The PDK used here is ASAP7 with modified .lib files: the timing, capacitance and power values were changed, while the .lef, .gds and wire RC files are unchanged. All results below are for the modified .lib, and differ from what the original PDK gives.

--- src/rtl/sbit_frame_serializer_pkg.sv ---
// Shared constants and word-source encodings for the S-bit frame serializer.
package sbit_frame_serializer_pkg;

  localparam int MXIO      = 8;
  localparam int WORD_SIZE = 8;
  localparam int MXSBITS   = MXIO * WORD_SIZE;
  localparam int FCNT_W    = 16;

  // Word source selected at each load edge
  typedef enum logic [1:0] {
    MODE_PASS = 2'd0,
    MODE_WALK = 2'd1,
    MODE_ONES = 2'd2,
    MODE_FCNT = 2'd3
  } mode_e;

  // Bits of the frame counter the pattern generator actually needs:
  // enough to index the walking one and to fill one lane byte.
  function automatic int pat_bits(input int mxsbits, input int word_size);
    int walk_w;
    walk_w = $clog2(mxsbits);
    return (walk_w > word_size) ? walk_w : word_size;
  endfunction

endpackage

--- src/rtl/sbit_pattern_gen.sv ---
// Combinational selection of the next word to transmit (data, test patterns, mask).
module sbit_pattern_gen
  import sbit_frame_serializer_pkg::*;
#(
  parameter int MXIO      = sbit_frame_serializer_pkg::MXIO,
  parameter int WORD_SIZE = sbit_frame_serializer_pkg::WORD_SIZE,
  parameter int MXSBITS   = MXIO * WORD_SIZE,
  parameter int PAT_W     = pat_bits(MXSBITS, WORD_SIZE)
) (
  input  logic [1:0]         mode,
  input  logic               mask,
  input  logic [MXSBITS-1:0] sbits,
  input  logic [PAT_W-1:0]   frame_cnt,
  output logic [MXSBITS-1:0] word
);

  localparam int WALK_W = $clog2(MXSBITS);

  // Mask wins over every source; the counter patterns use the pre-increment count.
  always_comb begin
    word = '0;
    if (!mask) begin
      case (mode_e'(mode))
        MODE_PASS: word = sbits;
        MODE_WALK: word[frame_cnt[WALK_W-1:0]] = 1'b1;
        MODE_ONES: word = '1;
        MODE_FCNT: word = {MXIO{frame_cnt[WORD_SIZE-1:0]}};
        default:   word = '0;
      endcase
    end
  end

endmodule

--- src/rtl/sbit_frame_serializer.sv ---
// Serialises one S-bit word per frame MSB-first onto MXIO SDR lanes with a SOF marker.
// A slip pulse stalls every piece of state for one clock so the receiver's
// SOF search can be exercised against a shifted frame boundary.
module sbit_frame_serializer
  import sbit_frame_serializer_pkg::*;
#(
  parameter int MXIO      = sbit_frame_serializer_pkg::MXIO,
  parameter int WORD_SIZE = sbit_frame_serializer_pkg::WORD_SIZE,
  parameter int MXSBITS   = MXIO * WORD_SIZE,
  parameter int FCNT_W    = sbit_frame_serializer_pkg::FCNT_W
) (
  input  logic               clock,
  input  logic               reset,
  input  logic [MXSBITS-1:0] sbits_i,
  output logic               load_o,
  input  logic               mask_i,
  input  logic [1:0]         mode_i,
  input  logic               slip_i,
  output logic [MXIO-1:0]    d_o,
  output logic               sof_o,
  output logic [FCNT_W-1:0]  frame_cnt_o
);

  localparam int PHASE_W = $clog2(WORD_SIZE);
  localparam int PAT_W   = pat_bits(MXSBITS, WORD_SIZE);
  localparam logic [PHASE_W-1:0] P_LAST  = PHASE_W'(WORD_SIZE - 1);
  // Reset one phase before the load phase so the first SOF lands two cycles after release
  localparam logic [PHASE_W-1:0] P_RESET = PHASE_W'(WORD_SIZE - 2);

  logic [PHASE_W-1:0]                p;
  logic [MXIO-1:0][WORD_SIZE-1:0]    sr;
  logic [MXSBITS-1:0]                word;

  sbit_pattern_gen #(
    .MXIO      (MXIO),
    .WORD_SIZE (WORD_SIZE),
    .MXSBITS   (MXSBITS),
    .PAT_W     (PAT_W)
  ) u_pat (
    .mode      (mode_i),
    .mask      (mask_i),
    .sbits     (sbits_i),
    .frame_cnt (frame_cnt_o[PAT_W-1:0]),
    .word      (word)
  );

  assign load_o = (p == P_LAST);

  // Each lane's MSB goes straight out of its shift-register flop
  for (genvar i = 0; i < MXIO; i++) begin : g_lane
    assign d_o[i] = sr[i][WORD_SIZE-1];
  end

  // Phase counter, lane shift registers, SOF and frame counter; slip freezes all of them
  always_ff @(posedge clock or posedge reset) begin
    if (reset) begin
      p           <= P_RESET;
      sr          <= '0;
      sof_o       <= 1'b0;
      frame_cnt_o <= '0;
    end else if (!slip_i) begin
      if (p == P_LAST) begin
        p           <= '0;
        sr          <= word;
        sof_o       <= 1'b1;
        frame_cnt_o <= frame_cnt_o + 1'b1;
      end else begin
        p     <= p + 1'b1;
        sof_o <= 1'b0;
        for (int i = 0; i < MXIO; i++) begin
          sr[i] <= {sr[i][WORD_SIZE-2:0], 1'b0};
        end
      end
    end
  end

endmodule

--- config.mk ---
export PLATFORM = asap7
export DESIGN_NAME = sbit_frame_serializer
export DESIGN_NICKNAME = d
export VERILOG_FILES = /design/src/rtl/sbit_frame_serializer_pkg.sv /design/src/rtl/sbit_pattern_gen.sv /design/src/rtl/sbit_frame_serializer.sv
export SDC_FILE = /design/constraint.sdc
export NUM_CORES = 1
export LEC_CHECK = 0
export BUFFER_PORTS_ARGS = -buffer_cell BUFx2_ASAP7_75t_R
export CORE_ASPECT_RATIO = 1.25
export CORE_MARGIN = 1
export CORE_UTILIZATION = 49
export CORNER = WC
export DETAILED_ROUTE_END_ITERATION = 12
export PLACE_DENSITY = 0.78
export SKIP_CTS_REPAIR_TIMING = 1
export SYNTH_ARGS = -nofsm -noshare
export SYNTH_HDL_FRONTEND = slang
export SYNTH_SLANG_ARGS = --single-unit
export TNS_END_PERCENT = 100
export WC_NLDM_LIB_FILES = /design/modified/asap7sc7p5t_AO_RVT_SS_nldm_211120.lib /design/modified/asap7sc7p5t_INVBUF_RVT_SS_nldm_220122.lib /design/modified/asap7sc7p5t_OA_RVT_SS_nldm_211120.lib /design/modified/asap7sc7p5t_SIMPLE_RVT_SS_nldm_211120.lib /design/modified/asap7sc7p5t_SEQ_RVT_SS_nldm_220123.lib
--- constraint.sdc ---
# times in ps, capacitances in fF
create_clock -name clock -period 1637 [get_ports clock]
set_input_delay 327.4 -clock clock [delete_from_list [all_inputs] [get_ports clock]]
set_output_delay 327.4 -clock clock [all_outputs]
set_load 2 [all_outputs]
--- asap7_excerpts/config.mk ---
# From asap7/config.mk (excerpt)
# A value set with ?= is a default, which the design's own settings replace.
export DONT_USE_CELLS          = *x1p*_ASAP7* *xp*_ASAP7*
export DONT_USE_CELLS          += SDF* ICG*
export IO_PLACER_H             ?= M4
export IO_PLACER_V             ?= M5
export MIN_ROUTING_LAYER       ?= M2
export MIN_CLK_ROUTING_LAYER   ?= M4
export MAX_ROUTING_LAYER       ?= M7
--- asap7_excerpts/tech.lef ---
# From asap7/lef/asap7_tech_1x_201209.lef (excerpt)
LAYER M2
  TYPE ROUTING ;
  DIRECTION HORIZONTAL ;
  WIDTH 0.018 ;
  PITCH 0.045 0.036 ;
END M2
LAYER M3
  TYPE ROUTING ;
  DIRECTION VERTICAL ;
  PITCH 0.036 ;
  WIDTH 0.018 ;
END M3
LAYER M4
  TYPE ROUTING ;
  DIRECTION HORIZONTAL ;
  PITCH 0.048 ;
  WIDTH 0.024 ;
END M4
LAYER M5
  TYPE ROUTING ;
  DIRECTION VERTICAL ;
  PITCH 0.048 ;
  WIDTH 0.024 ;
END M5
LAYER M6
  TYPE ROUTING ;
  DIRECTION HORIZONTAL ;
  PITCH 0.064 ;
  WIDTH 0.032 ;
END M6
LAYER M7
  TYPE ROUTING ;
  DIRECTION VERTICAL ;
  PITCH 0.064 ;
  WIDTH 0.032 ;
  TYPE ROUTING ;
  DIRECTION VERTICAL ;
END M7
# From asap7/lef/asap7sc7p5t_28_R_1x_220121a.lef (excerpt)
SITE asap7sc7p5t
  CLASS CORE ;
  SIZE 0.054 BY 0.270 ;
END asap7sc7p5t
--- asap7_excerpts/setRC.tcl ---
# From asap7/setRC.tcl (excerpt)
# kohm/um and fF/um, for estimates until the routed wires are extracted.
set_layer_rc -layer M2 -resistance 4.62311E-02 -capacitance 1.84542E-01
set_layer_rc -layer M3 -resistance 3.63251E-02 -capacitance 1.53955E-01
set_layer_rc -layer M4 -resistance 2.03083E-02 -capacitance 1.89434E-01
set_layer_rc -layer M5 -resistance 1.93005E-02 -capacitance 1.71593E-01
set_layer_rc -layer M6 -resistance 1.18619E-02 -capacitance 1.76146E-01
set_layer_rc -layer M7 -resistance 1.25311E-02 -capacitance 1.47030E-01
set_wire_rc -signal -resistance 3.23151E-02 -capacitance 1.73323E-01
set_wire_rc -clock -resistance 5.13971E-02 -capacitance 1.44549E-01
--- asap7_excerpts/modified/cells.lib ---
/* Modified .lib (not the original ASAP7 values) */
/* An excerpt, not the whole library; the values are the modified ones that the flow read. Cells:
   for some kinds of gate, the type with the most total area after synthesis of the first run. Some
   cells of the worst setup path after layout of the first run are included. Delay tables are given
   for some arcs of that path, cut to the rows and columns near its slews and loads. Further tables
   are examples, with their first few index points only. Units and nominal conditions, the same in
   each file, are given once. Other cells, attributes and tables are omitted. */
/* /design/modified/asap7sc7p5t_AO_RVT_SS_nldm_211120.lib (modified) */
library (asap7sc7p5t_AO_RVT_SS_nldm_211120) {
  delay_model : table_lookup;
  capacitive_load_unit (1,ff);
  leakage_power_unit : "1pW";
  time_unit : "1ps";
  voltage_unit : "1V";
  nom_voltage : 0.63;
  lu_table_template (delay_template_7x7_x1) {
    variable_1 : input_net_transition;
    variable_2 : total_output_net_capacitance;
  }
  power_lut_template (power_template_7x7_x1) {
    variable_1 : input_transition_time;
    variable_2 : total_output_net_capacitance;
  }
  cell (AO221x1_ASAP7_75t_R) {
    area : 0.1458;
    leakage_power () {
      value : 1397.39;
    }
    pin (Y) {
      direction : output;
      function : "(A1 * A2) + (B1 * B2) + (C)";
      timing () {
        related_pin : "A1";
        timing_sense : positive_unate;
        timing_type : combinational;
        cell_rise (delay_template_7x7_x1) {
          index_1 ("5, 10");
          index_2 ("0.72, 1.44");
          values ( \
            "58.5335, 67.7138", \
            "60.8225, 70.0231" \
          );
        }
      }
      internal_power () {
        related_pin : "C";
        when : "(!A1 * !A2 * !B1 * !B2)";
        rise_power (power_template_7x7_x1) {
          index_1 ("5, 10");
          index_2 ("0.72, 1.44");
          values ( \
            "0.0675313, 0.0698614", \
            "0.0664589, 0.0688469" \
          );
        }
      }
    }
    pin (A1) {
      direction : input;
      capacitance : 0.485242;
      rise_capacitance : 0.482094;
      fall_capacitance : 0.485242;
    }
    pin (A2) {
      direction : input;
      capacitance : 0.449181;
      rise_capacitance : 0.448172;
      fall_capacitance : 0.449181;
    }
    pin (B1) {
      direction : input;
      capacitance : 0.536858;
      rise_capacitance : 0.536735;
      fall_capacitance : 0.536858;
    }
    pin (B2) {
      direction : input;
      capacitance : 0.500678;
      rise_capacitance : 0.500678;
      fall_capacitance : 0.496137;
    }
    pin (C) {
      direction : input;
      capacitance : 0.497163;
      rise_capacitance : 0.492513;
      fall_capacitance : 0.497163;
    }
  }
}
/* /design/modified/asap7sc7p5t_INVBUF_RVT_SS_nldm_220122.lib (modified) */
library (asap7sc7p5t_INVBUF_RVT_SS_nldm_211120) {
  lu_table_template (delay_template_7x7_x1) {
    variable_1 : input_net_transition;
    variable_2 : total_output_net_capacitance;
  }
  cell (BUFx2_ASAP7_75t_R) {
    area : 0.0729;
    leakage_power () {
      value : 1753.89;
    }
    pin (Y) {
      direction : output;
      function : "A";
      timing () {
        related_pin : "A";
        timing_sense : positive_unate;
        timing_type : combinational;
        cell_fall (delay_template_7x7_x1) {
          index_1 ("80, 160, 320");
          index_2 ("1.44, 2.88");
          values ( \
            "88.8898, 97.5287", \
            "114.135, 123.7", \
            "146.565, 157.284" \
          );
        }
      }
    }
    pin (A) {
      direction : input;
      capacitance : 0.562215;
      rise_capacitance : 0.562215;
      fall_capacitance : 0.562076;
    }
  }
  cell (BUFx5_ASAP7_75t_R) {
    area : 0.11664;
    pin (Y) {
      direction : output;
      function : "A";
      timing () {
        related_pin : "A";
        timing_sense : positive_unate;
        timing_type : combinational;
        cell_fall (delay_template_7x7_x1) {
          index_1 ("40, 80");
          index_2 ("23.04, 46.08");
          values ( \
            "122.023, 162.167", \
            "145.06, 185.164" \
          );
        }
      }
    }
    pin (A) {
      direction : input;
      capacitance : 0.652141;
      rise_capacitance : 0.652092;
      fall_capacitance : 0.652141;
    }
  }
  cell (INVx1_ASAP7_75t_R) {
    area : 0.04374;
    leakage_power () {
      value : 954.663;
    }
    pin (Y) {
      direction : output;
      function : "!A";
      timing () {
        related_pin : "A";
        timing_sense : negative_unate;
        timing_type : combinational;
        cell_rise (delay_template_7x7_x1) {
          index_1 ("5, 10, 20");
          index_2 ("0.72, 1.44, 2.88");
          values ( \
            "9.83667, 14.4771, 23.6399", \
            "11.5884, 16.2608, 25.4342", \
            "15.0579, 19.8285, 29.0224" \
          );
        }
      }
    }
    pin (A) {
      direction : input;
      capacitance : 0.61928;
      rise_capacitance : 0.61928;
      fall_capacitance : 0.61858;
    }
  }
}
/* /design/modified/asap7sc7p5t_OA_RVT_SS_nldm_211120.lib (modified) */
library (asap7sc7p5t_OA_RVT_SS_nldm_211120) {
  lu_table_template (delay_template_7x7_x1) {
    variable_1 : input_net_transition;
    variable_2 : total_output_net_capacitance;
  }
  power_lut_template (power_template_7x7_x1) {
    variable_1 : input_transition_time;
    variable_2 : total_output_net_capacitance;
  }
  cell (OAI21x1_ASAP7_75t_R) {
    area : 0.11664;
    leakage_power () {
      value : 2023.76;
    }
    pin (Y) {
      direction : output;
      function : "(!A1 * !A2) + (!B)";
      timing () {
        related_pin : "A1";
        timing_sense : negative_unate;
        timing_type : combinational;
        cell_rise (delay_template_7x7_x1) {
          index_1 ("5, 10, 20");
          index_2 ("0.72, 1.44, 2.88");
          values ( \
            "28.4107, 37.202, 54.5145", \
            "31.0631, 39.8126, 57.2496", \
            "36.751, 45.5225, 62.9915" \
          );
        }
      }
      internal_power () {
        related_pin : "B";
        when : "(!A1 * A2)";
        rise_power (power_template_7x7_x1) {
          index_1 ("5, 10, 20");
          index_2 ("0.72, 1.44");
          values ( \
            "0.158791, 0.160778", \
            "0.155968, 0.157951", \
            "0.152162, 0.154833" \
          );
        }
      }
    }
    pin (A1) {
      direction : input;
      capacitance : 1.1105;
      rise_capacitance : 1.1105;
      fall_capacitance : 1.09996;
    }
    pin (A2) {
      direction : input;
      capacitance : 0.944316;
      rise_capacitance : 0.944316;
      fall_capacitance : 0.942299;
    }
    pin (B) {
      direction : input;
      capacitance : 1.26096;
      rise_capacitance : 1.25997;
      fall_capacitance : 1.26096;
    }
  }
}
/* /design/modified/asap7sc7p5t_SIMPLE_RVT_SS_nldm_211120.lib (modified) */
library (asap7sc7p5t_SIMPLE_RVT_SS_nldm_211120) {
  lu_table_template (delay_template_7x7_x1) {
    variable_1 : input_net_transition;
    variable_2 : total_output_net_capacitance;
  }
  cell (AND3x1_ASAP7_75t_R) {
    area : 0.08748;
    leakage_power () {
      value : 2457.71;
    }
    pin (Y) {
      direction : output;
      function : "(A * B * C)";
      timing () {
        related_pin : "A";
        timing_sense : positive_unate;
        timing_type : combinational;
        cell_rise (delay_template_7x7_x1) {
          index_1 ("5, 10");
          index_2 ("0.72, 1.44");
          values ( \
            "59.8715, 70.7631", \
            "62.1315, 72.9588" \
          );
        }
      }
    }
    pin (A) {
      direction : input;
      capacitance : 0.565128;
      rise_capacitance : 0.563457;
      fall_capacitance : 0.565128;
    }
    pin (B) {
      direction : input;
      capacitance : 0.526467;
      rise_capacitance : 0.526467;
      fall_capacitance : 0.517044;
    }
    pin (C) {
      direction : input;
      capacitance : 0.525653;
      rise_capacitance : 0.525653;
      fall_capacitance : 0.514409;
    }
  }
  cell (NOR2x1_ASAP7_75t_R) {
    area : 0.08748;
    leakage_power () {
      value : 1501.31;
    }
    pin (Y) {
      direction : output;
      function : "(!A * !B)";
    }
    pin (A) {
      direction : input;
      capacitance : 0.949607;
      rise_capacitance : 0.922223;
      fall_capacitance : 0.949607;
    }
    pin (B) {
      direction : input;
      capacitance : 0.965211;
      rise_capacitance : 0.965211;
      fall_capacitance : 0.96347;
    }
  }
  cell (NOR3x1_ASAP7_75t_R) {
    area : 0.16038;
    pin (Y) {
      direction : output;
      function : "(!A * !B * !C)";
      timing () {
        related_pin : "B";
        timing_sense : negative_unate;
        timing_type : combinational;
        cell_fall (delay_template_7x7_x1) {
          index_1 ("80, 160");
          index_2 ("0.72, 1.44");
          values ( \
            "53.7798, 62.6585", \
            "75.2191, 87.2058" \
          );
        }
      }
    }
    pin (A) {
      direction : input;
      capacitance : 1.24902;
      rise_capacitance : 1.24902;
      fall_capacitance : 1.24427;
    }
    pin (B) {
      direction : input;
      capacitance : 1.21074;
      rise_capacitance : 1.17444;
      fall_capacitance : 1.21074;
    }
    pin (C) {
      direction : input;
      capacitance : 1.16517;
      rise_capacitance : 1.12176;
      fall_capacitance : 1.16517;
    }
  }
  cell (OR3x1_ASAP7_75t_R) {
    area : 0.08748;
    leakage_power () {
      value : 1958.84;
    }
    pin (Y) {
      direction : output;
      function : "(A) + (B) + (C)";
      timing () {
        related_pin : "A";
        timing_sense : positive_unate;
        timing_type : combinational;
        cell_rise (delay_template_7x7_x1) {
          index_1 ("5, 10");
          index_2 ("0.72, 1.44, 2.88");
          values ( \
            "31.5713, 39.5694, 54.8956", \
            "34.4334, 42.4709, 57.8692" \
          );
        }
      }
    }
    pin (A) {
      direction : input;
      capacitance : 0.516228;
      rise_capacitance : 0.516228;
      fall_capacitance : 0.515533;
    }
    pin (B) {
      direction : input;
      capacitance : 0.480249;
      rise_capacitance : 0.47405;
      fall_capacitance : 0.480249;
    }
    pin (C) {
      direction : input;
      capacitance : 0.480739;
      rise_capacitance : 0.472341;
      fall_capacitance : 0.480739;
    }
  }
  cell (TIEHIx1_ASAP7_75t_R) {
    area : 0.04374;
    leakage_power () {
      value : 1.88463;
    }
    pin (H) {
      direction : output;
      function : "1";
    }
  }
  cell (XNOR2x2_ASAP7_75t_R) {
    area : 0.16038;
    leakage_power () {
      value : 4099.95;
    }
    pin (Y) {
      direction : output;
      function : "(A * B) + (!A * !B)";
      timing () {
        related_pin : "A";
        timing_sense : positive_unate;
        timing_type : combinational;
        when : "B";
        cell_rise (delay_template_7x7_x1) {
          index_1 ("5, 10");
          index_2 ("1.44, 2.88, 5.76");
          values ( \
            "39.6379, 46.953, 59.5924", \
            "41.2829, 48.6006, 61.2412" \
          );
        }
      }
    }
    pin (A) {
      direction : input;
      capacitance : 0.974366;
      rise_capacitance : 0.973487;
      fall_capacitance : 0.974366;
    }
    pin (B) {
      direction : input;
      capacitance : 0.927494;
      rise_capacitance : 0.927494;
      fall_capacitance : 0.83554;
    }
  }
}
/* /design/modified/asap7sc7p5t_SEQ_RVT_SS_nldm_220123.lib (modified) */
library (asap7sc7p5t_SEQ_RVT_SS_nldm_220123) {
  lu_table_template (delay_template_7x7) {
    variable_1 : input_net_transition;
    variable_2 : total_output_net_capacitance;
  }
  power_lut_template (passive_power_template_7x1) {
    variable_1 : input_transition_time;
  }
  cell (DFFASRHQNx1_ASAP7_75t_R) {
    area : 0.37908;
    leakage_power () {
      value : 3203.51;
    }
    pin (QN) {
      direction : output;
      function : "IQN";
      timing () {
        related_pin : "CLK";
        timing_sense : non_unate;
        timing_type : rising_edge;
        cell_rise (delay_template_7x7) {
          index_1 ("40, 80, 160");
          index_2 ("1.44, 2.88, 5.76");
          values ( \
            "121.979, 139.095, 167.444", \
            "135.821, 152.941, 181.29", \
            "155.411, 172.513, 200.843" \
          );
        }
      }
    }
    pin (CLK) {
      direction : input;
      capacitance : 0.433982;
      rise_capacitance : 0.433982;
      fall_capacitance : 0.433396;
      internal_power () {
        when : "(!D * !RESETN * !SETN * !QN)";
        rise_power (passive_power_template_7x1) {
          index_1 ("5, 10");
          values ( \
            "0.188919, 0.187519" \
          );
        }
      }
    }
    pin (D) {
      direction : input;
      capacitance : 0.527811;
      rise_capacitance : 0.527811;
      fall_capacitance : 0.521693;
    }
    pin (RESETN) {
      direction : input;
      capacitance : 0.704025;
      rise_capacitance : 0.704025;
      fall_capacitance : 0.701066;
    }
    pin (SETN) {
      direction : input;
      capacitance : 1.02641;
      rise_capacitance : 1.02641;
      fall_capacitance : 1.0259;
    }
    ff (IQN,IQNN) {
      clear : "!SETN";
      clocked_on : "CLK";
      next_state : "!D";
      preset : "!RESETN";
    }
  }
}
Results with the modified .lib:
# == Word level (Yosys, flattened, before mapping) ==
# Cells that the tools add are included.
# totals
romBits,0
regBits,84
in_bits,70
memories,0
wordCells,30
output_inout_bits,26
ramBits,0
latchBits,0
# op_classes
n_mul,0
div,0
n_mux,7
magnitude_cmp,2
bitwise_logic,1
reduce_logical,3
n_addsub,2
eq_ne,4
n_shift,0
# ops
cell,count
case mux 64 bit (4 select lines),1
two-way mux 64 bit,2
"adder 16 x 1 -> 16 bit, second input constant",1
"< comparator 6 x 7 -> 1 bit, second input constant",1
demux 1 bit (select 6 bit),1
"greater-or-equal comparator 6 x 1 -> 1 bit, second input constant",1
"== test 2 bit, second input constant",2
"adder 3 x 1 -> 3 bit, second input constant",1
"== test 3 bit, second input constant",1
two-way mux 3 bit,1
"== test 2 x 1 -> 1 bit, second input constant",1
logical NOT 2 bit,1
two-way mux 1 bit,2
AND reduction 2 bit,1
logical AND 1 bit,1
NOT 1 bit,1

# == Depth between registers and ports, before layout ==
# Gate-level depths: netlist of the first run.
# depth
depth_word,7
depth_mapped,6
mapped_depth_nobuf,4

# == Modules after synthesis ==
# Synthesis of the first run repeated with hierarchy kept, for this count alone.
# hier_totals
cells_unflattened,612
hier_area_um2,83.995
# by_module_without_submodules
module,area_each_um2,seq_area_each_um2,instances,cells_per_inst
sbit_frame_serializer,59.982,31.843,1,373
sbit_pattern_gen,24.013,0.000,1,239

# == Worst setup path before layout of the first run ==
# OpenSTA, ideal clock, no wires.
# synth_timing
kind,in2reg
startpoint,in mode_i[1]
endpoint,reg sr[0] in the netlist's numbering
arrival_time_ps,826.7
t_required_ps,1588.1
path_slack_ps,761.4
stages,6
setup_ps,48.9
cell_sequence,BUFx2 INVx1 BUFx2 AND5x1 AO221x1 AO22x1
# synth_via
elab_chain_len,4
elab_cells_between_ends,7
# synth_lines
item,line_no,source
start: declaration,sbit_frame_serializer.sv:17,"input logic [1:0] mode_i,"
== test 2 bit (tied with other cells),sbit_pattern_gen.sv:23,case (mode_e'(mode))
case mux 64 bit (4 select lines) (*),sbit_pattern_gen.sv:23,
two-way mux 64 bit (*),sbit_pattern_gen.sv:22,if (!mask) begin
two-way mux 64 bit (*),sbit_frame_serializer.sv:62,if (p == P_LAST) begin
end signal: assignment,sbit_frame_serializer.sv:64,sr <= word;
end signal: indexed assignment,sbit_frame_serializer.sv:71,"sr[i] <= {sr[i][WORD_SIZE-2:0], 1'b0};"
end: declaration,sbit_frame_serializer.sv:31,logic [MXIO-1:0][WORD_SIZE-1:0] sr;
# Mark *: on every way between the ends. The rest lies on a longest branch, timed or not.
# A chain may end at the register's enable or synchronous reset.

# == Worst setup path in the final report of the first run ==
# layout_timing
startpoint,reg p[0]
endpoint,out load_o
# layout_via
elab_chain_len,1
# layout_lines
item,line_no,source
start: declaration,sbit_frame_serializer.sv:30,logic [PHASE_W-1:0] p;
start signal: assignment,sbit_frame_serializer.sv:68,p <= p + 1'b1;
== test 3 bit,sbit_frame_serializer.sv:47,assign load_o = (p == P_LAST);
end: declaration,sbit_frame_serializer.sv:15,"output logic load_o,"
# Every way passes these cells.

# == The excerpt's cells in the synthesized netlist of the first run ==
# synth_cells_by_type
cell_type,count,total_area_um2
DFFASRHQNx1,84,31.843
AO221x1,72,10.498
OAI21x1,55,6.415
OR3x1,64,5.599
BUFx2,48,3.499
INVx1,45,1.968
XNOR2x2,10,1.604
AND3x1,9,0.787
NOR2x1,4,0.350
NOR3x1,1,0.160
TIEHIx1,1,0.044
other types (13),101,10.075
total,494,72.842

# == Slew, load and delay along the final worst setup path of the first run ==
# With extracted wires. A load is pins plus wire; the timer also models wire resistance, so a delay can differ from the table's value at that load.
# layout_path_start
kind,reg2out
launch_clk_at_ps,179.2
# layout_path_arcs
cell_type,pins,edge_in_out,input_wire_delay_ps,in_slew_ps,load_cap_fF,arc_delay_ps
DFFASRHQNx1,CLK->QN,rise->rise,0.0,64.3,4.46,162.9
NOR3x1,B->Y,rise->fall,0.3,109.6,0.69,61.2
BUFx5,A->Y,fall->fall,0.0,58.8,38.57,143.8
BUFx2,A->Y,fall->fall,15.7,180.3,2.23,123.5
# layout_path_end
arrival_time_ps,687.0
t_required_ps,1309.6
path_slack_ps,622.6

Results with the modified .lib:
==> out/qor.yml, run 1 <==
outcome: "finished clean"
initial_utilization: 0.497
leakage_nw: 802
tightest_slew_ps: 278
worst-setup-path-type: "register to primary output"
drive_above_1_share: 0.235
wl_per_cell_um: 2.51
nNetsFinal: 708
hold_viol: 0
cap_viol_max_count: 0
drc: 0
yosysTopAreaCell: "DFFASRHQNx1"
synth_area_um2: 72.8
gp_congestion: 0.575
cp.required_ps: 1310
port_buffers: 95
yosysMostFrequentCell: "DFFASRHQNx1"
switching_share: 0.427
tns_ps: 0
die_h_um: 15.6
clock_latency_ps: 184
dr_wl_m3_um: 977
netlist_instances: 494
pwr-share-clk: 0.171
pwr-share-seq: 0.414
synth_top_area_frac: 0.437
cp-end-kind: "primary output"
wl_um: 1870
grt_pass1_vias: 5449
cts_tree: "built"
area_growth_pct: 16.8
die-width_um: 12.9
htree_num_levels: 3
rsz0062_at_grt: "no"
clk_pin_slew_ps: 64
synth_warnings: 1
viasPerCell: 8.07
p_sw_w: 0.0000765
ys_top_cells_by_count: "DFFASRHQNx1 (84), AO221x1 (72), OR3x1 (64), OAI21x1 (55)"
vdd_drop_max_mv: 0.876
critPathLaunchType: "register"
filler_cell_count: 806
critPathSlowestCell: "DFFASRHQNx1"
core_area_um2: 147
synth_area_leaders: "DFFASRHQNx1 (44%), AO221x1 (14%), OAI21x1 (8.8%)"
powerDensity_nw_per_um2: 2100
firstDrtPassIters: 4
cts_made_buffers: 9
startpoint: "p[0]"
async_flop_share: 1.00
dr_wl_m4_um: 258
finalSetupViolations: 0
pwr-share-comb: 0.415
slew_viol_final: 0
dpl.hpwl_um: 1270
slew_headroom: 0.131
finalWorstPathRequiredPeriod_ps: 1014
skew_ps: 14.7
track_usage: 0.113
ys_types: 24
ys_seq_area_frac: 0.437
r2r_cells: 4
cp.arrival_ps: 687
cpPeakStageDelay_ps: 163
rrSetupSlack_ps: 870
fmaxAchievable_ghz: 0.986
die_area_um2: 202
ioPinCount: 96
cts_root_buffer: "BUFx4"
reg2reg_to: "d_o[6]"
dr.first_iter.drc_count: 304
grt_remaining_overflow: 0
hp-class: "register to register"
cp-endpoint: "load_o"
m2_length_um: 535
max-clock-path-buffers: 2
vias: 5991
r2r-start: "p[0]"
ys.flop_type: "DFFASRHQNx1"
antenna_cells: 0
syn_area_per_cell_um2: 0.147
yosys_register_bits: 84
post-route-period-util: 0.620
path_max_fanout: 57
clkSinkCount: 84
ant_nets: 0
grt_pass1_wl_um: 2880
crit_path_cell_trace: "NOR3x1, BUFx5, BUFx2"
grt_max_degree: 65
p_int_w: 0.000102
rows: 50
fin_hold_ws_ps: 130
cells in the final DEF, fill, tap and decap left out, types with 3 or more instances in the layout:
master and count:
AND5x1 6, OR4x1 4, AO221x1 72, AND4x1 7, OR3x1 64, AND2x2 7
AO22x1 8, XNOR2x2 10, BUFx5 3, AO21x1 48, INVx1 42, OA21x2 9
TIEHIx1 84, AND3x1 9, OAI21x1 55, BUFx4 10, OR2x2 4, BUFx2 97
DFFASRHQNx1 84, NOR2x1 4
how the worst min path moves through the flow:
| stage | startpoint | end | slack, ps | cells after the start |
|---|---|---|---|---|
| final | sof_o | sof_o | 130 | 1 |
| after global routing | sof_o | sof_o | 140 | 1 |
| after CTS | sof_o | sof_o | 132 | 1 |
| after detailed placement | sof_o | sof_o | 133 | 1 |
| after global placement | frame_cnt_o[13] | frame_cnt_o[13] | 135 | 2 |
| after floorplan | sof_o | sof_o | 119 | 1 |
state kept, by name, summed over array words and instances (netlist names):
register / cells
sr: 56
frame_cnt_o: 16
d_o: 8
p: 3
sof_o: 1
worst max-delay path, delay by kind of cell (launching register included):
family / cells / cell delay, ps
buf+inv: 2 / 267
simple gates: 1 / 61
flops: 1 / 163
logic make-up (layout without fill, tap and decap cells):
family / Yosys count / count (layout) / synth area share
AOI/OAI and AO/OA: 192 / 192 / 0.317
xor gates and xnor gates: 13 / 13 / 0.0288
buffers and inverters: 95 / 160 / 0.0791
DFF: 84 / 84 / 0.437
other: 1 / 84 / 0.000600
and+or+nand+nor: 109 / 109 / 0.138
power by group through the flow:
stage / sequential (W) / combinational [W] / clock [W]
CTS: 0.0000739 / 0.0000737 / 0.0000307
global route: 0.0000755 / 0.0000779 / 0.0000324
global placement: 0.0000745 / 0.0000722 / 0
detailed placement: 0.0000752 / 0.0000734 / 0
finish: 0.0000742 / 0.0000743 / 0.0000307
floorplan: 0.0000697 / 0.0000650 / 0
metal layers:
| layer | up-vias | track usage | share of wire |
|---|---|---|---|
| M2 | 3254 | 0.244 | 0.29 |
| M1 | 2055 | - | - |
| M7 | - | 0 | 0 |
| M4 | 89 | 0.0289 | 0.14 |
| M3 | 593 | 0.237 | 0.52 |
| M6 | 0 | 0 | 0 |
| M5 | 0 | 0.0402 | 0.050 |
cell type report:
class | instances | area, µm² | share of cell area
Tap cell | 100 | 2.92 | 0.0343
Timing Repair Buffer | 100 | 7.45 | 0.0875
Sequential cell | 84 | 31.8 | 0.374
Clock buffer | 13 | 1.81 | 0.0212
Clock inverter | 2 | 0.146 | 0.00171
Inverter | 45 | 2.07 | 0.0243
Multi-Input combinational cell | 314 | 35.2 | 0.414
Tie cell | 84 | 3.67 | 0.0432
metrics by stage:
| step | worst slack, ps | total power [W] | util | std cells | area, µm² |
|---|---|---|---|---|---|
| after floorplan | 761 | 0.000135 | - | 577 | 76.5 |
| after global placement | 588 | 0.000147 | 0.567 | 727 | 83.1 |
| after detailed placement | 580 | 0.000149 | 0.567 | 727 | 83.1 |
| after CTS | 624 | 0.000178 | 0.581 | 742 | 85.1 |
| after global routing | 595 | 0.000186 | 0.581 | 742 | 85.1 |
| final | 623 | 0.000179 | 0.581 | 742 | 85.1 |
No activity file was read; power rests on OpenSTA's default activity.
==> inputs of run 2 (changes only) <==
==> constraint.sdc (replaced) <==
# times in ps, capacitances in fF
create_clock -name clock -period 970 [get_ports clock]
set_input_delay 194 -clock clock [delete_from_list [all_inputs] [get_ports clock]]
set_output_delay 194 -clock clock [all_outputs]
set_load 2 [all_outputs]
Results with the modified .lib:
==> out/qor.yml, run 2 (synthesized netlist as in run 1, its figures left out) <==
cpPeakStageDelay_ps: 176
powerDensity_nw_per_um2: 3580
clkSinkCount: 84
cp.required_ps: 776
drive_above_1_share: 0.240
grt_pass1_wl_um: 2860
path_max_fanout: 12
track_usage: 0.112
pwr-share-clk: 0.182
outcome: "finished clean"
rows: 50
rsz0062_at_grt: "no"
placed_cell_area_um2: 83.4
cts_root_buffer: "BUFx4"
path_buf_inv: 1
clock_latency_ps: 183
post-route-period-util: 0.836
pwr-share-comb: 0.410
worst_slack_ps: 159
ant_nets: 0
dr_wl_m3_um: 947
hp-class: "input pin to asynchronous set/reset pin"
crit_path_cell_trace: "NOR3x1, BUFx2"
final_common_cell: "BUFx2"
p_sw_w: 0.000131
m2_length_um: 578
cp-end-kind: "primary output"
antenna_cells: 0
clk_pin_slew_ps: 72
critPathSlowestCell: "DFFASRHQNx1"
wl_per_cell_um: 2.51
hold_viol: 0
firstDrtPassIters: 4
vias: 5990
switching_share: 0.427
slew_headroom: 0.117
grt_pass1_vias: 5424
path_delay_family: "flip-flops"
vdd_drop_max_mv: 1.96
cts_tree: "built"
grt_max_degree: 77
port_buffers: 95
ioPinCount: 96
dr_wl_m4_um: 258
top_register: "sr"
dpl.hpwl_um: 1280
leakage_nw: 812
finalSetupViolations: 0
p_total_w: 0.000306
final_cell_mix: "BUFx2 (98), DFFASRHQNx1 (84), TIEHIx1 (84), AO221x1 (72), OR3x1 (64)"
fmaxAchievable_ghz: 1.23
final_area_um2: 85.6
p_int_w: 0.000175
area_growth_pct: 17.5
gp_congestion: 0.563
die_area_um2: 202
cp.arrival_ps: 617
grt_remaining_overflow: 0
drc: 0
initial_utilization: 0.497
skew_ps: 13.0
slew_viol_final: 0
filler_cell_count: 812
tightest_slew_ps: 283
htree_num_levels: 3
tns_ps: 0
wl_um: 1870
cap_viol_max_count: 0
fin_hold_ws_ps: 57.7
dr.first_iter.drc_count: 323
die_h_um: 15.6
worst-setup-path-type: "register to primary output"
cts_made_buffers: 9
finalWorstPathRequiredPeriod_ps: 811
pwr-share-seq: 0.408
dp_slack_ps: 122
viasPerCell: 8.03
largest_reg_flops: 56
nNetsFinal: 711
die-width_um: 12.9
max-clock-path-buffers: 2
critPathLaunchType: "register"
core_area_um2: 147
[run 2: layout make-up]
| cell class | count | area [µm²] | area share |
|---|---|---|---|
| timing repair buffer | 103 | 7.71 | 0.0901 |
| sequential | 84 | 31.8 | 0.372 |
| multi-input combinational | 314 | 35.2 | 0.411 |
| clock inverter | 3 | 0.248 | 0.00290 |
| tie | 84 | 3.67 | 0.0429 |
| tap | 100 | 2.92 | 0.0341 |
| inverter | 45 | 2.07 | 0.0242 |
| clock buffer | 13 | 1.94 | 0.0227 |
[run 2: path summary, 6_finish.rpt]
path,to,depth (start not counted),start,slack (ps)
worst max-delay path,load_o,2,p[0],159
worst min-delay path,sr[1],2,reset,58
worst max register to register,frame_cnt_o[13],4,p[0],186
worst min register to register,sof_o,1,sof_o,127
max in group asynchronous,sr[54],3,reset,639
min in group clock,sr[43],3,sbits_i[43],119
[run 2: power by group through the flow]
| stage | registers, W | logic (W) | clock network (W) |
|---|---|---|---|
| detailed placement | 0.000127 | 0.000124 | 0 |
| global placement | 0.000126 | 0.000122 | 0 |
| CTS | 0.000125 | 0.000124 | 0.0000558 |
| finish | 0.000125 | 0.000126 | 0.0000558 |
| global route | 0.000127 | 0.000132 | 0.0000585 |
| floorplan | 0.000117 | 0.000109 | 0 |
[run 2: per-layer routing]
metal / GRT usage / share of wire
M7: 0 / 0
M3: 0.227 / 0.51
M5: 0.0363 / 0.048
M2: 0.252 / 0.31
M4: 0.0316 / 0.14
M6: 0 / 0
[run 2: metrics by stage]
stage	cells	utilization
finish	746	0.584
global route	746	0.584
CTS	746	0.584
detailed placement	730	0.569
global placement	730	0.569
floorplan	577	-
==> inputs of run 3 (changes only) <==
==> constraint.sdc (replaced) <==
# times in ps, capacitances in fF
create_clock -name clock -period 760 [get_ports clock]
set_input_delay 152 -clock clock [delete_from_list [all_inputs] [get_ports clock]]
set_output_delay 152 -clock clock [all_outputs]
set_load 2 [all_outputs]
Results with the modified .lib:
==> out/qor.yml, run 3 (synthesized netlist as in run 1, its figures left out) <==
outcome: "finished clean"
clock_latency_ps: 182
final_common_cell: "BUFx2"
cts_root_buffer: "BUFx4"
fmaxAchievable_ghz: 1.35
tns_ps: 0
tightest_slew_ps: 250
r2r-start: "p[2]"
worst-setup-path-type: "register to register"
cp-end-kind: "register"
drc: 0
cap_viol_max_count: 0
core_area_um2: 147
critPathLaunchType: "register"
final_cell_mix: "BUFx2 (105), DFFASRHQNx1 (84), TIEHIx1 (84), AO221x1 (72), OR3x1 (64)"
leakage_nw: 893
gp_congestion: 0.569
path_max_fanout: 5
ioPinCount: 96
cp.arrival_ps: 888
antenna_cells: 0
cts_made_buffers: 9
nNetsFinal: 734
skew_ps: 16.4
grt_pass1_vias: 5455
post-route-period-util: 0.978
clk_pin_slew_ps: 74
filler_cell_count: 757
slew_viol_final: 0
r2r_cells: 6
wl_um: 1890
rrSetupSlack_ps: 17
hold_viol: 0
cp.required_ps: 904
vias: 6087
hp-class: "input pin to asynchronous set/reset pin"
finalSetupViolations: 0
grt_pass1_wl_um: 2840
die_h_um: 15.6
wl_per_cell_um: 2.45
clkSinkCount: 84
top_register: "sr"
rsz0062_at_grt: "no"
firstDrtPassIters: 4
ant_nets: 0
track_usage: 0.111
powerDensity_nw_per_um2: 4620
cts_tree: "built"
viasPerCell: 7.92
fin_util: 0.608
p_total_w: 0.000412
vdd_drop_max_mv: 2.14
startpoint: "p[2]"
port_buffers: 95
die-width_um: 12.9
area_growth_pct: 22.3
slew_headroom: 0.219
fin_hold_ws_ps: 21.8
dr.first_iter.drc_count: 236
dpl.hpwl_um: 1300
die_area_um2: 202
grt_max_degree: 68
crit_path_cell_trace: "BUFx3, OR4x1, BUFx6f, OR5x1, OR3x1, XNOR2x2"
grt_remaining_overflow: 0
finalWorstPathRequiredPeriod_ps: 743
critPathSlowestCell: "DFFASRHQNx1"
cpPeakStageDelay_ps: 143
rows: 50
largest_reg_flops: 56
htree_num_levels: 3
max-clock-path-buffers: 2
reg2reg_to: "frame_cnt_o[15]"
drive_above_1_share: 0.268
initial_utilization: 0.497
[run 3: cell types whose count changed in the layout (fill, tap and decap cells not counted), sizes merged]
cell  change
BUF      +24
INV       -1
[run 3: cell type report]
type                            instances  area (µm²)  share of cell area
Clock buffer                           14        2.27              0.0255
Clock inverter                          2       0.160             0.00180
Inverter                               45        2.07              0.0232
Multi-Input combinational cell        314        35.3               0.397
Sequential cell                        84        31.8               0.358
Tap cell                              100        2.92              0.0327
Tie cell                               84        3.67              0.0413
Timing Repair Buffer                  126        10.8               0.121
[run 3: where the power goes]
| part | total, W | internal [W] | switching (W) |
|---|---|---|---|
| registers | 0.000154 | 0.000124 | 0.0000300 |
| logic | 0.000181 | 0.0000753 | 0.000105 |
| clock network | 0.0000764 | 0.0000398 | 0.0000366 |
[run 3: through the flow]
| step | setup slack (ps) | cells | cell area [µm²] |
|---|---|---|---|
| floorplan | 42.9 | 577 | 76.5 |
| global placement | 1.99 | 748 | 85.6 |
| detailed placement | -4.69 | 748 | 85.6 |
| CTS | -99.5 | 764 | 88.1 |
| global route | 0.0813 | 769 | 89.1 |
| finish | 16.6 | 769 | 89.1 |
[run 3: critical path: cells and delay by family (launching register included)]
family | cells | cell delay [ps]
and+or+nand+nor | 3 | 343
buffers and inverters | 2 | 158
DFF | 1 | 143
xor gates and xnor gates | 1 | 60
[run 3: worst max path at each step]
stage                                 end  depth (start not counted)
after CTS                          load_o                          4
after floorplan           frame_cnt_o[13]                          6
final                     frame_cnt_o[15]                          6
after global routing               load_o                          4
after detailed placement           sr[56]                          6
after global placement             sr[56]                          6
[run 3: per-layer routing]
| metal | up-vias | routed length (µm) | track usage |
|---|---|---|---|
| M5 | 0 | 98 | 0.0390 |
| M7 | - | 0 | 0 |
| M2 | 3295 | 574 | 0.245 |
| M4 | 85 | 266 | 0.0283 |
| M1 | 2108 | - | - |
| M3 | 599 | 944 | 0.229 |
| M6 | 0 | 0 | 0 |
